## config.mk

```make
export PLATFORM = ihp-sg13g2
export DESIGN_NAME = fetch_controller_flat
export DESIGN_NICKNAME = d
export VERILOG_FILES = /design/src/rtl/fetch_controller_pkg.sv /design/src/rtl/fetch_controller_if.sv /design/src/rtl/fetch_fifo.sv /design/src/rtl/fetch_controller.sv /design/src/flat_wrapper.sv
export SDC_FILE = /design/constraint.sdc
export NUM_CORES = 1
export LEC_CHECK = 0
export BUFFER_PORTS_ARGS = -buffer_cell sg13g2_buf_2
export CORE_UTILIZATION = 40
export CTS_CLUSTER_DIAMETER = 80
export DETAILED_ROUTE_END_ITERATION = 8
export PLACE_DENSITY = 0.62
export SLEW_MARGIN = 20
export SYNTH_ARGS = -nofsm -noshare
export SYNTH_HDL_FRONTEND = slang
export SYNTH_HIERARCHICAL = 1
export SYNTH_SLANG_ARGS = --single-unit
export TNS_END_PERCENT = 1
```

## constraint.sdc

```tcl
create_clock -name clk -period 5.02 [get_ports clk]
set_input_delay 1.004 -clock clk [delete_from_list [all_inputs] [get_ports clk]]
set_output_delay 1.004 -clock clk [all_outputs]
set_load 0.02 [all_outputs]
```

## src/rtl/fetch_controller_pkg.sv

```systemverilog
// fetch_controller_pkg
//   Shared constants and types for the instruction fetch controller:
//   default address width, instruction width, PC increment and the
//   fetch FSM state encoding.
package fetch_controller_pkg;

  localparam int ADDR_W_DEF = 10;
  localparam int INSTR_W    = 32;
  localparam int PC_INC     = 4;

  typedef enum logic {
    ST_RUN  = 1'b0,
    ST_HALT = 1'b1
  } fetch_state_e;

  // True when the two low byte-address bits select a whole word.
  function automatic logic is_word_aligned(input logic [1:0] lsbs);
    return (lsbs == 2'b00);
  endfunction

endpackage

```

## src/rtl/fetch_controller_if.sv

```systemverilog
// fetch_controller_if
//   Fetched-instruction stream from fetch toward decode.
//   Signals:
//     if_valid  - head instruction is valid
//     if_pc     - byte address of the head instruction
//     if_instr  - head instruction word
//     id_ready  - decode accepts; transfer when if_valid && id_ready
//   Modports:
//     master - fetch side (drives valid/pc/instr, samples ready)
//     slave  - decode side
interface fetch_controller_if
  import fetch_controller_pkg::*;
#(
  parameter int ADDR_W = ADDR_W_DEF
) ();

  logic               if_valid;
  logic [ADDR_W-1:0]  if_pc;
  logic [INSTR_W-1:0] if_instr;
  logic               id_ready;

  modport master (output if_valid, output if_pc, output if_instr, input id_ready);
  modport slave  (input if_valid, input if_pc, input if_instr, output id_ready);

endinterface

```

## src/rtl/fetch_fifo.sv

```systemverilog
// fetch_fifo
//   Small first-word-fall-through FIFO holding fetched {pc, instr} pairs.
//   The head entry is visible combinationally; storage is reset to zero so
//   the head reads as zero out of reset.
//   Ports:
//     clk, reset  - clock, asynchronous active-high reset
//     flush       - discard all entries (wins over push and pop)
//     push        - write push_data at the tail
//     push_data   - entry to write
//     pop         - drop the head entry (ignored when empty)
//     head_data   - current head entry
//     count       - number of valid entries
module fetch_fifo
  import fetch_controller_pkg::*;
#(
  parameter int DEPTH = 2,
  parameter int WIDTH = ADDR_W_DEF + INSTR_W,
  localparam int PTR_W = $clog2(DEPTH),
  localparam int CNT_W = PTR_W + 1
) (
  input  logic             clk,
  input  logic             reset,
  input  logic             flush,
  input  logic             push,
  input  logic [WIDTH-1:0] push_data,
  input  logic             pop,
  output logic [WIDTH-1:0] head_data,
  output logic [CNT_W-1:0] count
);

  logic [WIDTH-1:0] mem_q [DEPTH];
  logic [WIDTH-1:0] mem_d [DEPTH];
  logic [PTR_W-1:0] wr_ptr_q, wr_ptr_d;
  logic [PTR_W-1:0] rd_ptr_q, rd_ptr_d;
  logic [CNT_W-1:0] count_q, count_d;
  logic             pop_ok;

  assign pop_ok = pop && (count_q != '0);

  always_comb begin
    mem_d    = mem_q;
    wr_ptr_d = wr_ptr_q;
    rd_ptr_d = rd_ptr_q;
    count_d  = count_q;
    if (flush) begin
      wr_ptr_d = '0;
      rd_ptr_d = '0;
      count_d  = '0;
    end else begin
      if (push) begin
        for (int i = 0; i < DEPTH; i++) begin
          if (wr_ptr_q == PTR_W'(i)) begin
            mem_d[i] = push_data;
          end
        end
        wr_ptr_d = wr_ptr_q + PTR_W'(1);
      end
      if (pop_ok) begin
        rd_ptr_d = rd_ptr_q + PTR_W'(1);
      end
      count_d = count_q + CNT_W'(push) - CNT_W'(pop_ok);
    end
  end

  always_ff @(posedge clk or posedge reset) begin
    if (reset) begin
      for (int i = 0; i < DEPTH; i++) begin
        mem_q[i] <= '0;
      end
      wr_ptr_q <= '0;
      rd_ptr_q <= '0;
      count_q  <= '0;
    end else begin
      mem_q    <= mem_d;
      wr_ptr_q <= wr_ptr_d;
      rd_ptr_q <= rd_ptr_d;
      count_q  <= count_d;
    end
  end

  assign head_data = mem_q[rd_ptr_q];
  assign count     = count_q;

endmodule

```

## src/rtl/fetch_controller.sv

```systemverilog
// fetch_controller
//   Instruction fetch front end: steers the external program counter,
//   issues synchronous instruction-memory reads, buffers responses in a
//   FIFO and presents them in order to decode. Redirects flush everything
//   younger and restart fetch at the target.
//   Optional feature (macro FETCH_MISALIGN_CHECK_EN): a redirect to a
//   target with nonzero low bits halts fetch and raises fetch_misalign
//   until the next aligned redirect. Without the macro the low target bits
//   are forced to zero and the port does not exist.
//   Ports:
//     clk, reset       - clock, asynchronous active-high reset
//     current_pc       - registered PC from the program counter
//     next_pc, PCWrite - PC load value and load enable
//     imem_addr        - instruction memory address (1-cycle read latency)
//     imem_rdata       - word for the address issued the previous cycle
//     redirect_valid   - taken branch/jump; flush and refetch
//     redirect_target  - redirect destination
//     dec              - fetched-instruction stream toward decode
//     fetch_misalign   - misaligned redirect seen (optional)
module fetch_controller
  import fetch_controller_pkg::*;
#(
  parameter int ADDR_W    = ADDR_W_DEF,
  parameter int BUF_DEPTH = 2
) (
  input  logic               clk,
  input  logic               reset,
  input  logic [ADDR_W-1:0]  current_pc,
  output logic [ADDR_W-1:0]  next_pc,
  output logic               PCWrite,
  output logic [ADDR_W-1:0]  imem_addr,
  input  logic [INSTR_W-1:0] imem_rdata,
  input  logic               redirect_valid,
  input  logic [ADDR_W-1:0]  redirect_target,
  fetch_controller_if.master dec
`ifdef FETCH_MISALIGN_CHECK_EN
  ,
  output logic               fetch_misalign
`endif
);

  localparam int CNT_W = $clog2(BUF_DEPTH) + 1;
  localparam int SUM_W = CNT_W + 1;
  localparam int ENT_W = ADDR_W + INSTR_W;

  fetch_state_e       state_q, state_d;
  logic               inflight_q, inflight_d;
  logic [ADDR_W-1:0]  inflight_pc_q, inflight_pc_d;

  logic [CNT_W-1:0]   fifo_count;
  logic [ENT_W-1:0]   head_data;
  logic               flush, push, pop, pc_write, has_room, redirect_bad;
  logic [SUM_W-1:0]   fill_after_pop;
  logic [ADDR_W-1:0]  target_eff;

`ifdef FETCH_MISALIGN_CHECK_EN
  assign target_eff   = redirect_target;
  assign redirect_bad = !is_word_aligned(redirect_target[1:0]);
`else
  assign target_eff   = redirect_target & ~ADDR_W'(3);
  assign redirect_bad = 1'b0;
`endif

  assign imem_addr    = current_pc;
  assign dec.if_valid = (fifo_count != '0);
  assign dec.if_pc    = head_data[INSTR_W +: ADDR_W];
  assign dec.if_instr = head_data[INSTR_W-1:0];
  assign pop          = dec.if_valid && dec.id_ready;

  // Space check counts the entry leaving this cycle and the read still in
  // flight, so a full buffer never receives a response it cannot hold.
  assign fill_after_pop = SUM_W'(fifo_count) + SUM_W'(inflight_q) - SUM_W'(pop);
  assign has_room       = (fill_after_pop < SUM_W'(BUF_DEPTH));

  always_comb begin
    state_d       = state_q;
    inflight_d    = 1'b0;
    inflight_pc_d = inflight_pc_q;
    pc_write      = 1'b0;
    next_pc       = current_pc + ADDR_W'(PC_INC);
    flush         = 1'b0;
    // A response lands one cycle after issue; a redirect discards it.
    push          = inflight_q && !redirect_valid;
    if (redirect_valid) begin
      flush   = 1'b1;
      next_pc = target_eff;
      if (redirect_bad) begin
        state_d = ST_HALT;
      end else begin
        state_d  = ST_RUN;
        pc_write = 1'b1;
      end
    end else if ((state_q == ST_RUN) && has_room) begin
      pc_write      = 1'b1;
      inflight_d    = 1'b1;
      inflight_pc_d = current_pc;
    end
  end

  // Held off while reset is asserted so the PC stays at its reset value.
  assign PCWrite = pc_write && !reset;

  always_ff @(posedge clk or posedge reset) begin
    if (reset) begin
      state_q       <= ST_RUN;
      inflight_q    <= 1'b0;
      inflight_pc_q <= '0;
    end else begin
      state_q       <= state_d;
      inflight_q    <= inflight_d;
      inflight_pc_q <= inflight_pc_d;
    end
  end

`ifdef FETCH_MISALIGN_CHECK_EN
  assign fetch_misalign = (state_q == ST_HALT);
`endif

  fetch_fifo #(
    .DEPTH (BUF_DEPTH),
    .WIDTH (ENT_W)
  ) u_fifo (
    .clk       (clk),
    .reset     (reset),
    .flush     (flush),
    .push      (push),
    .push_data ({inflight_pc_q, imem_rdata}),
    .pop       (pop),
    .head_data (head_data),
    .count     (fifo_count)
  );

endmodule

```

## src/flat_wrapper.sv

```systemverilog
// flat-port wrapper written by rule: the top's interface ports become plain ports
module fetch_controller_flat import fetch_controller_pkg::*;
#(
  parameter int ADDR_W    = ADDR_W_DEF,
  parameter int BUF_DEPTH = 2
)
  (clk, reset, current_pc, next_pc, PCWrite, imem_addr, imem_rdata, redirect_valid, redirect_target, dec_if_valid, dec_if_pc, dec_if_instr, dec_id_ready);
  fetch_controller_if #(.ADDR_W(ADDR_W)) dec_i ();
  input  logic clk;
  input  logic reset;
  input  logic [ADDR_W-1:0] current_pc;
  output logic [ADDR_W-1:0] next_pc;
  output logic PCWrite;
  output logic [ADDR_W-1:0] imem_addr;
  input  logic [INSTR_W-1:0] imem_rdata;
  input  logic redirect_valid;
  input  logic [ADDR_W-1:0] redirect_target;
  output wire logic [$bits(dec_i.if_valid)-1:0] dec_if_valid;
  output wire logic [$bits(dec_i.if_pc)-1:0] dec_if_pc;
  output wire logic [$bits(dec_i.if_instr)-1:0] dec_if_instr;
  input wire logic [$bits(dec_i.id_ready)-1:0] dec_id_ready;
  assign dec_if_valid = dec_i.if_valid;
  assign dec_if_pc = dec_i.if_pc;
  assign dec_if_instr = dec_i.if_instr;
  assign dec_i.id_ready = dec_id_ready;
  fetch_controller #(.ADDR_W(ADDR_W), .BUF_DEPTH(BUF_DEPTH)) u_core (.clk(clk), .reset(reset), .current_pc(current_pc), .next_pc(next_pc), .PCWrite(PCWrite), .imem_addr(imem_addr), .imem_rdata(imem_rdata), .redirect_valid(redirect_valid), .redirect_target(redirect_target), .dec(dec_i));
endmodule
```

==> results.md, run 1 <==
Run status:
- The flow ran to the end, but the final reports show violations.
- The final reports fail on max-fanout violations.

Synthesis:
- The sequential share of the synthesized area is 57.4%.
- After synthesis, the netlist uses 29 different library cells.
- Sorting the synthesized cells by how often they occur yields 133 x sg13g2_mux2_1, 99 x sg13g2_dfrbpq_1, 12 x sg13g2_buf_1, 12 x sg13g2_nand2_1, 9 x sg13g2_o21ai_1.
- After synthesis, the cell types taking the most area are sg13g2_dfrbpq_1 57%, sg13g2_mux2_1 29%, sg13g2_buf_16 2.1%, sg13g2_buf_8 1.4%, sg13g2_buf_1 1.0%.
- The largest area contributor in the netlist is sg13g2_dfrbpq_1.
- In the post-synthesis netlist, the cell with the most instances is sg13g2_mux2_1.
- The count of state elements after synthesis is 99.
- Dividing the synthesized area by the synthesized cell count gives 25.5 um^2.
- In this run the biggest area consumer among cell types represents 57.4% of the synthesized area.
- During synthesis, Yosys emitted a total of 5 warnings.
- In the synthesized netlist, mux cells make up 29.5% of the area.
- The fraction of the mapped netlist area in compound gates is 1.55%.
- The most used flip-flop cell after synthesis is sg13g2_dfrbpq_1.
- The area share of xor/xnor cells in the synthesized design is 1.55%.
- The synthesized netlist occupies a cell area of 0.00844 mm^2.
- When the netlist entered floorplanning its net count stood at 387.
- The synthesized-area fraction occupied by and/or/nand/nor cells is 4.21%.
- The combinational family with the most area after synthesis is multiplexers.
- The cell count after synthesis came out at 331.

Power:
- The power after layout is 2.70 mW.
- Dividing total power by cell area gives a power density of 266 mW/mm^2.
- Across the VDD grid, the largest voltage drop is 1810 uV.
- The static leakage power is 740 nW.

Timing:
- Setup repair after global routing left no endpoint under its margin.
- Based on the critical path, the design can be clocked at up to 0.356 GHz.
- Hold is met by 0.317 ns.
- After layout, the worst path uses 55.9% of the clock period.
- The number of max-fanout violations in the final report is 1.
- The total negative slack is 0 ns.
- The number of slew-limit violations in the final report is 0.
- The final count of negative-setup-slack endpoints is 0.
- The count of endpoints failing hold in the final timing report is 0.
- The clock skew is 0.0142 ns.
- At the pin with the least slew margin, the transition time is 0.274 ns.
- For the finished layout, the period the worst path requires is 2.81 ns.
- Measured against its own limit, the worst slew margin works out to 89.1%.

Finish:
- The share of layout cells above drive strength 1 is 29.1%.
- The fraction of the core area covered by cells at the end of the flow is 48.7%.
- From synthesis to final layout, the design area changed by 20.1%.
- The net count of the finished layout is 533.
- The diode insertion count for antenna repair is 0.
- Fill cells in the final layout number 1168.

Place:
- The post-DP HPWL is 11000 um.
- In this run the tool buffered the top-level ports with 117 buffer cells.
- At the end of routability-driven placement, the weighted congestion stood at 0.563.

Critical path:
- The depth of the worst register-to-register path is 7.
- The worst flop-to-flop path startpoint is u_core/inflight_q.
- The slowest cell on the critical path is sg13g2_and4_2.
- The cell occurring most often along the worst timing path is sg13g2_buf_2.
- The worst register-to-register path ends at u_core/u_fifo/mem_q[59].
- The critical path goes through buf_2, and4_2, nand4_1, xnor2_1, mux2_1, buf_2.
- For the worst setup path, the data arrival time is 1.80 ns.
- The highest cell delay on the worst timing path is 0.23 ns.
- Data on the critical path is required at its endpoint by 4.02 ns.
- The kind of cell adding the most delay to the critical path is simple AND/OR/NAND/NOR gates.
- The worst setup path is launched from a primary input.
- The critical path contains buffers and inverters numbering 2 combined.
- STA classifies the critical path endpoint as an output port.
- The startpoint-to-endpoint class of the critical path is primary input to output port.
- The highest fanout seen on the critical path is 7.
- Setup slack on the worst reg-to-reg path comes out at 3.13 ns.

Floorplan:
- The core footprint is 0.0208 mm^2.
- The count of inserted tapcells is 0.
- The die outline area is 0.0325 mm^2.
- The die extent in x is 180 um.
- The die boundary height is 180 um.
- The I/O pin count is 120.
- The number of placement rows is 38.
- The effective utilization at floorplan is 40.6%.

Clocking:
- Clock tree synthesis selected as its root buffer the cell sg13g2_buf_8.
- The clock latency reported for the late side of the worst-skew pair is 0.30 ns.
- The clock sink count is 99.
- The H-tree level count is 4.
- After clock tree synthesis, the clock-pin slew on the worst setup and hold paths is 0.03 ns.
- The post-cts hold buffer count is 0.
- TritonCTS built the clock tree.
- Post-CTS timing repair inserted 0 buffers for setup.
- The number of buffers created by CTS is 17.
- The maximum number of buffers from clock root to sink is 2.
- After clock tree synthesis, the repair step resized 0 gates.

Hold path:
- The path class of the tightest hold or removal check is register to register.
- The path with the worst hold slack has its endpoint at u_core/u_fifo/mem_q[75].
- The origin of the worst min-delay path is u_core/u_fifo/mem_q[75].
- Along the worst hold path, the cell count comes to 1.

Global route:
- The first global-routing pass estimated 22100 um of wire.
- Entering global routing, the biggest net connects 17 pins.
- The number of global-route vias before repair is 3254.
- The aggregate global-route resource usage is 5.96%.
- The initial antenna violation count came to 0.
- Global routing finished with a remaining overflow of 0.

Drt:
- In the routed design, unresolved DRC markers number 0.
- The total wire length after detailed routing is 14100 um.
- The detail-routed net length per standard cell is 28.9 um.
- For this run, the detailed router's first-pass iteration total came to 4.
- The first routing iteration left 62 violations.
- In this run the remaining antenna-violating nets after routing total 0.
- The final route contains 2822 vias.
- The via density per instance is 5.78.

Run:
- The max-capacitance violation count is 0.
-- flip-flops by register name (all words and copies together) (netlist names) --
signal	cells
u_core/u_fifo/wr_ptr_q	1
u_core/u_fifo/count	2
u_core/u_fifo/rd_ptr_q	1
u_core/u_fifo/mem_q	84
u_core/inflight_q	1
u_core/inflight_pc_q	10
-- cell usage in the layout, fill, tap and decap left out, types with 5 or more instances in the layout --
cell type | netlist | final
sg13g2_nor2_1 | 5 | 5
sg13g2_mux2_1 | 133 | 133
sg13g2_nor2b_1 | 5 | 5
sg13g2_inv_1 | 6 | 19
sg13g2_dfrbpq_1 | 99 | 99
sg13g2_xor2_1 | 5 | 5
sg13g2_nand2_1 | 12 | 12
sg13g2_o21ai_1 | 9 | 9
sg13g2_buf_16 | 4 | 16
sg13g2_buf_2 | 4 | 117
sg13g2_buf_1 | 12 | 37
-- per-stage QoR --
stage          cells  setup slack (ns)  cell area (um^2)
3_3_place_gp     458              2.21              9320
3_5_place_dp     458              2.18              9320
2_1_floorplan    331              2.29              8440
4_1_cts          488              2.21             10100
5_1_grt          488              2.18             10100
6_report         488              2.21             10100
-- cells by family after synthesis --
| kind of cell | count (synthesis) |
|---|---|
| compound gates | 14 |
| xor+xnor | 9 |
| buf+inv | 33 |
| flops | 99 |
| mux | 137 |
| simple gates | 39 |
-- power by group --
part / total (mW) / switching, mW / internal (mW)
logic: 0.471 / 0.199 / 0.272
clock network: 0.717 / 0.232 / 0.485
registers: 1.51 / 0.0868 / 1.43
-- layout make-up --
cell class                      count  area [um^2]  area share [%]
Clock buffer                       17          749            7.39
Clock inverter                     13         70.8           0.698
Inverter                            6         32.7           0.322
Multi-Input combinational cell    199         3110            30.7
Sequential cell                    99         4850            47.8
Timing Repair Buffer              154         1330            13.1
-- worst max path at each step --
stage	depth (start not counted)	end	start	slack, ns
2_1_floorplan	1	u_core/u_fifo/count[0]	reset	2.29
3_3_place_gp	6	next_pc[9]	current_pc[2]	2.21
3_5_place_dp	8	u_core/u_fifo/mem_q[60]	redirect_valid	2.18
4_1_cts	6	next_pc[9]	current_pc[2]	2.21
5_1_grt	6	next_pc[9]	current_pc[2]	2.18
6_report	6	next_pc[9]	current_pc[2]	2.21
-- metal layers --
metal   track usage, %  vias up  routed length (um)
Metal5               0        -                   0
Metal4               0        0                  51
Metal3            10.0       12                6600
Metal2            14.2     1272                7470
Metal1               -     1538                   -
-- worst reg2reg max path, stage by stage, from the launching register on --
cell and delay [ns]:
sg13g2_dfrbpq_1 0.20, sg13g2_nor2b_1 0.23, sg13g2_nor2b_2 0.20, sg13g2_nor2b_2 0.20
sg13g2_buf_1 0.21, sg13g2_buf_1 0.24, sg13g2_buf_1 0.28, sg13g2_mux2_1 0.22
Note: power is estimated with default switching activity, not from simulation.
==> run 2, diff against run 1 <==
==> constraint.sdc (replaced) <==
create_clock -name clk -period 2.8 [get_ports clk]
set_input_delay 0.56 -clock clk [delete_from_list [all_inputs] [get_ports clk]]
set_output_delay 0.56 -clock clk [all_outputs]
set_load 0.02 [all_outputs]
==> run 2 against run 1 <==
  * The run still ends with max-fanout violations unresolved
  * Sequential power is 80% higher
  * Clock skew is 0.012 ns lower
  * Clock power is 79% higher
  * Clock-buffer cell count stayed put
  * Largest cell class unchanged
  * Setup slack worse by 1.4 ns
  * Critical path type is now register to output port
  * Worst hold slack worse by 0.0023 ns
  * Die area stayed put
  * Register-to-register slack worse by 2.0 ns
  * First-iteration DRC count is 98% higher
  * Cell count is 0.61% higher
  * Non-clock buffer count is 3 higher
==> results.md, run 2 (synthesis results as in run 1) <==
Power:
- The proportion of power drawn by the clock network is 26.5%.
- The worst-case vdd ir drop is 1710 uV.
- The reported net switching power is 929 uW.
- For this design the static power due to leakage is 743 nW.
- The power after layout is 4.84 mW.
- The part of the total power dissipated in combinational logic is 17.4%.
- Sequential cells account for 56.1% of the total power.
- The switching portion of total power is 19.2%.
- The internal power component is 3.91 mW.
- The power per cell area is 477 mW/mm^2.

Floorplan:
- The die is 180 um wide.
- The die boundary height is 180 um.
- During I/O placement, the number of pins put on the boundary was 120.
- The floorplan has 38 rows.
- The floorplan step defined a core boundary enclosing 0.0208 mm^2.
- The count of inserted tapcells is 0.
- Once the floorplan was initialized, standard cells occupied 40.6% of the core.
- The die covers 0.0325 mm^2.

Critical path:
- The logic depth of the worst setup path including buffers is 4.
- The critical path buffer and inverter count is 3.
- The cell occurring most often along the worst timing path is sg13g2_buf_1.
- Setup slack on the worst reg-to-reg path comes out at 1.14 ns.
- STA puts the critical path data required time at 2.24 ns.
- The worst flop-to-flop path startpoint is u_core/inflight_q.
- Data on the critical path arrives at its endpoint at 1.39 ns.
- The depth of the worst register-to-register path is 6.
- The worst setup path is launched from a register.
- Among cell families on the critical path, the largest total delay comes from buffers and inverters.
- The kind of capture point of the worst setup path is an output port.
- The critical path is of the register to output port type.
- The critical path goes through buf_1, buf_1, mux2_1, buf_2.
- The highest cell delay on the worst timing path is 0.29 ns.
- The worst reg2reg path endpoint is u_core/u_fifo/mem_q[69].
- The slowest cell on the critical path is sg13g2_buf_1.
- Along the worst path, the maximum fanout reaches 8.

Hold path:
- The worst hold-check path type is register to register.
- Counting instances, the worst hold path has a depth of 1.
- The worst hold path terminates at u_core/u_fifo/mem_q[81].
- The origin of the worst min-delay path is u_core/u_fifo/mem_q[81].

Finish:
- The share of layout cells above drive strength 1 is 28.9%.
- The total number of nets in the final design is 536.
- With fillers left out, the area of the finished cells amounts to 0.0102 mm^2.
- The register with the most flip-flops in the layout has 84 of them.
- The diode insertion count for antenna repair is 0.
- The library cells used most frequently in the layout, excluding fill and tap cells, are 133 x sg13g2_mux2_1, 117 x sg13g2_buf_2, 99 x sg13g2_dfrbpq_1.
- The largest register by flop count is u_core/u_fifo/mem_q.
- The area growth from synthesis to layout is 20.4%.
- The most common cell after layout, fill and taps aside is sg13g2_mux2_1.

Place:
- The congestion estimate from routability-driven global placement came to 0.567.
- In this run the tool buffered the top-level ports with 117 buffer cells.
- The instance area at placement is 0.00934 mm^2.
- The post-DP HPWL is 11200 um.

Drt:
- The number of iterations in the first detailed-routing pass is 4.
- The final routed DRC violation total is 0.
- The total wire length after detailed routing is 14300 um.
- The iteration-0 DRC count of the detailed router is 123.
- The detail route stage leaves a number of antenna-violating nets equal to 0.
- Dividing the detail-routed wire length by the instance count gives 29.2 um.
- Across all layers, the routed design uses 2870 vias.
- The via density per instance is 5.85.

Global route:
- The first global-routing pass estimated 22100 um of wire.
- Entering global routing, the biggest net connects 17 pins.
- The number of global-route vias before repair is 3253.
- The initial antenna violation count is 0.
- Global routing used 6.00% of the available tracks.
- The total overflow left after global routing is 0.

Clocking:
- The number of hold buffers added after CTS was 0.
- The maximum number of buffers from clock root to sink is 2.
- The TritonCTS clock tree is done.
- At the later pin of the worst-skew pair, clock insertion delay measures 0.29 ns.
- The number of setup buffers added after CTS is 0.
- The number of buffers created by CTS is 17.
- In this run the number of H-tree levels came out at 4.
- The clock sink count is 99.
- Clock-pin slew was measured on the worst setup and hold paths at 0.03 ns.
- After clock tree synthesis, the repair step resized 0 gates.
- The master cell of the clock root buffer is sg13g2_buf_8.

Run status:
- The run finished, with violations left.
- The checks that failed: max-fanout violations.

Timing:
- In this run the tightest slew margin relative to its limit is 89.5%.
- The number of max-fanout violations in the final report is 1.
- Based on the critical path, the design can be clocked at up to 0.512 GHz.
- The total negative slack is 0 ns.
- The number of slew-limit violations in the final report is 0.
- The final hold slack is 0.315 ns.
- Clock skew on the completed layout was measured at 0.00268 ns.
- In the finished design, the share of the clock period the worst path needs comes to 69.7%.
- The time the final worst path needs with I/O delays and setup is 1.95 ns.
- At the pin with the least slew margin, the transition time is 0.263 ns.
- Setup violations remaining at the end of the flow were counted as 0.
- Setup repair after global routing left no endpoint under its margin.
- The count of endpoints failing hold in the final timing report is 0.

Run:
- Max-cap violations in this run came to 0.
run 2: cell count changes in the layout (fill, tap and decap cells not counted), sizes merged:
cell / delta
buf: +3
run 2: layer usage:
metal / up-vias / track usage (%) / wire, um / share of wire, %
Metal5: - / 0 / 0 / 0
Metal4: 0 / 0 / 130 / 0.91
Metal3: 18 / 10.3 / 6890 / 48
Metal2: 1305 / 14.1 / 7330 / 51
Metal1: 1547 / - / - / -
run 2: how the worst max path moves through the flow:
stage / slack [ns] / end / startpoint
after global routing: 0.70 / dec_if_instr[4] / u_core/u_fifo/rd_ptr_q
after detailed placement: 0.66 / u_core/u_fifo/mem_q[77] / redirect_valid
after floorplan: 0.51 / u_core/u_fifo/count[0] / reset
final: 0.85 / dec_if_instr[4] / u_core/u_fifo/rd_ptr_q
after CTS: 0.82 / dec_if_instr[4] / u_core/u_fifo/rd_ptr_q
after global placement: 0.71 / u_core/u_fifo/mem_q[71] / redirect_valid
run 2: stage by stage:
stage	setup WS, ns	std cells	utilization (%)
global placement	0.707	461	44.9
floorplan	0.511	331	-
detailed placement	0.656	461	44.9
finish	0.847	491	48.8
CTS	0.820	491	48.8
global route	0.703	491	48.8
run 2: layout make-up:
class                           instances  area [um^2]
Clock inverter                         13         70.8
Multi-Input combinational cell        199         3110
Inverter                                6         32.7
Sequential cell                        99         4850
Timing Repair Buffer                  157         1350
Clock buffer                           17          749
Fill cell                            1154        10700
run 2: power by group through the flow:
stage | clock network [mW] | registers [mW] | logic [mW]
2_1_floorplan | 0 | 2.69 | 0.611
3_3_place_gp | 0 | 2.72 | 0.845
3_5_place_dp | 0 | 2.74 | 0.856
4_1_cts | 1.31 | 2.72 | 0.862
5_1_grt | 1.36 | 2.76 | 0.911
6_report | 1.28 | 2.72 | 0.842
==> run 3, diff against run 2 <==
--- a/config.mk
+++ b/config.mk
@@ -9,7 +9,7 @@
 export CORE_UTILIZATION = 40
 export CTS_CLUSTER_DIAMETER = 80
 export DETAILED_ROUTE_END_ITERATION = 8
-export PLACE_DENSITY = 0.62
+export PLACE_DENSITY = 0.65
 export SLEW_MARGIN = 20
 export SYNTH_ARGS = -nofsm -noshare
 export SYNTH_HDL_FRONTEND = slang
==> constraint.sdc (replaced) <==
create_clock -name clk -period 1.6 [get_ports clk]
set_input_delay 0.32 -clock clk [delete_from_list [all_inputs] [get_ports clk]]
set_output_delay 0.32 -clock clk [all_outputs]
set_load 0.02 [all_outputs]
==> run 3 against run 2 <==
  * The flow still finishes with violations (max-fanout violations)
  * Via count is 0.31% higher
  * Cell count is 2.6% higher
  * Sequential power increased by 75%
  * Sequential share of layout area shrank 0.86 points
  * Worst hold slack worse by 0.10 ns
  * Clock skew is 0.0045 ns higher
  * Die area unchanged
  * Non-clock buffer count grew 13
  * Clock-buffer cell count stayed put
  * Largest cell class unchanged
  * Largest power group unchanged
==> results.md, run 3 (synthesis results as in run 1) <==
Critical path:
- The critical path goes through buf_4, buf_4, mux2_1, buf_2.
- The highest fanout seen on the critical path is 8.
- The cell occurring most often along the worst timing path is sg13g2_buf_4.
- The category of the worst setup path launch point is a register.
- In this design, the stage delay of the slowest critical-path cell is 0.26 ns.
- For the worst setup path, the data arrival time is 1.15 ns.
- The data required time of the critical path is 1.28 ns.
- The worst setup path is of the register to output port kind.
- The kind of capture point of the worst setup path is an output port.
- On the critical path, the stage with the largest delay is an instance of sg13g2_dfrbpq_1.

Timing:
- The total negative slack is 0 ns.
- At the pin with the least slew margin, the transition time is 0.237 ns.
- The count of endpoints failing hold in the final timing report is 0.
- Timing would allow up to 0.680 GHz.
- The relative slew slack is 90.5%.
- The number of slew-limit violations in the final report came to 0.
- Of the available clock period, the critical path in the final layout requires 92.0%.
- The number of max-fanout violations in the final report came to 1.
- On the final layout, the worst clock skew is 0.00717 ns.
- The worst path needs 1.47 ns of the cycle, external delays included.
- Setup repair after global routing left no endpoint under its margin.
- Setup violations remaining at the end of the flow were counted as 0.

Clocking:
- CTS built an H-tree with a depth of 4.
- The clock latency reported for the late side of the worst-skew pair is 0.30 ns.
- The master cell of the clock root buffer is sg13g2_buf_8.
- The clock sink count is 99.
- The TritonCTS clock tree is done.
- TritonCTS created 17 clock buffers.
- The CTS clock-pin slew for the worst setup and hold paths is 0.03 ns.
- For this design, the CTS-stage hold fixing added 0 buffers.
- The maximum number of buffers from clock root to sink is 2.

Place:
- The total of buffers placed on input and output ports is 117.
- At the end of routability-driven placement, the weighted congestion stood at 0.572.
- Including well taps, the total number of placed cells is 474.
- Detailed placement finished with a half-perimeter wire length of 11200 um.

Floorplan:
- The die outline area is 0.0325 mm^2.
- The initial utilization of the core area, before any placement, comes to 40.6%.
- The die is 180 um tall.
- The count of inserted tapcells is 0.
- The floorplan has 38 rows.
- In this run the standard cell core region covers 0.0208 mm^2.
- 120 I/O pins were placed.
- The die extent in x is 180 um.

Finish:
- The total number of nets in the final design is 549.
- The area growth from synthesis to layout is 22.6%.
- The share of layout cells above drive strength 1 is 31.5%.
- u_core/u_fifo/mem_q holds more flip-flops than any other register.
- The finished layout holds 504 standard cells, fillers aside.
- Across the whole layout, storage elements account for 0.00485 mm^2.
- The library cells used most frequently in the layout, excluding fill and tap cells, are 133 x sg13g2_mux2_1, 125 x sg13g2_buf_2, 99 x sg13g2_dfrbpq_1.
- The filler cell count in the final layout is 1165.
- The register with the most flip-flops in the layout has 84 of them.
- The number of antenna diodes in the final layout is 0.
- The multi-input combinational cells in the finished layout cover a total of 0.00311 mm^2.
- Leaving out fill and tap cells, the most frequent cell in the layout is sg13g2_mux2_1.

Drt:
- The via density per instance is 5.71.
- The total Metal4 wirelength after detailed routing is 18 um.
- The detail-routed net length per standard cell is 28.2 um.
- The total via count in the routed design is 2879.
- The remaining antenna violation count after routing is 0.
- The length of routed wiring on Metal2 is 7350 um.
- The number of iterations in the first detailed-routing pass is 4.
- The routed length on Metal3 is 6860 um.
- For this run, design rule violations remaining after detail routing come to 0.
- The iteration-0 DRC count of the detailed router is 101.
- The final layout contains routed wiring with a total length of 14200 um.

Global route:
- The number of global-route vias before repair is 3312.
- The final global-route overflow total is 0.
- The layer flagged by global routing as most heavily used is Metal2.
- The global routing usage on Metal4 is 0%.
- The global routing usage on Metal2 is 14.3%.
- The first global-routing pass estimated 22400 um of wire.
- Global routing used 10.3% of the available Metal3 tracks.
- The largest net degree at the start of global routing is 17.
- Global routing consumed, over all layers together, 6.02% of the routing resources.
- The initial antenna violation count is 0.

Power:
- Power spread over the standard cell area amounts to 821 mW/mm^2.
- The static leakage power is 730 nW.
- The worst-case vdd ir drop is 12400 uV.

Run status:
- The checks that failed: max-fanout violations.
- The run finished, with violations left.

Run:
- The tool flagged a number of max-cap violations equal to 0.

Hold path:
- The worst hold-check path type is primary input to register.
-- run 3: cell count changes in the layout (fill, tap and decap cells not counted) --
cell / previous run / this run
sg13g2_buf_2: 117 / 125
sg13g2_buf_4: 0 / 6
sg13g2_buf_1: 40 / 37
sg13g2_buf_8: 1 / 3
sg13g2_inv_1: 19 / 18
sg13g2_inv_2: 0 / 1
-- run 3: where the power goes --
part           internal (mW)  switching, mW
combinational          0.869          0.625
sequential              4.48          0.275
clock                   1.52          0.735
total                   6.87           1.63
-- run 3: what timing repair did --
item / CTS / global route
setup endpoints to repair: 0 / 4
setup buffers: 0 / 0
gates resized for setup: 0 / 1
-- run 3: layout make-up --
class	count	area share [%]
Inverter	6	0.333
Clock inverter	13	0.684
Sequential cell	99	46.9
Multi-Input combinational cell	199	30.0
Timing Repair Buffer	170	14.8
Clock buffer	17	7.24
-- run 3: through the flow --
| step | utilization, % | total power [mW] | setup slack [ns] | cell area (um^2) | hold slack [ns] |
|---|---|---|---|---|---|
| finish | 49.7 | 8.50 | 0.129 | 10400 | 0.215 |
| global route | 49.7 | 8.85 | 0.00166 | 10400 | 0.174 |
| CTS | 49.7 | 8.59 | 0.0655 | 10300 | 0.203 |
| detailed placement | 45.8 | 6.30 | 0.158 | 9530 | 0.310 |
| global placement | 45.8 | 6.25 | 0.156 | 9530 | 0.308 |
| floorplan | - | 5.76 | 0.137 | 8450 | 0.299 |
-- run 3: critical path, delay by kind of cell (launching register included) --
family / cells / cell delay, ns
mux: 1 / 0.18
buf+inv: 3 / 0.41
flops: 1 / 0.26
-- run 3: worst paths after layout --
kind | from | end | slack, ns | cells after the start
setup / recovery | u_core/u_fifo/rd_ptr_q | dec_if_pc[6] | 0.13 | 4
hold / removal | imem_rdata[11] | u_core/u_fifo/mem_q[53] | 0.21 | 2
setup reg to reg | u_core/inflight_q | u_core/u_fifo/mem_q[62] | 0.35 | 6
hold reg to reg | u_core/u_fifo/mem_q[41] | u_core/u_fifo/mem_q[41] | 0.32 | 1
max in group asynchronous | reset | u_core/u_fifo/mem_q[13] | 0.84 | 4
min in group asynchronous | reset | u_core/inflight_pc_q[0] | 0.30 | 2
-- run 3: layer usage --
| layer | share of wire (%) | vias up |
|---|---|---|
| Metal5 | 0 | - |
| Metal4 | 0.13 | 0 |
| Metal3 | 48 | 8 |
| Metal2 | 52 | 1294 |
| Metal1 | - | 1577 |
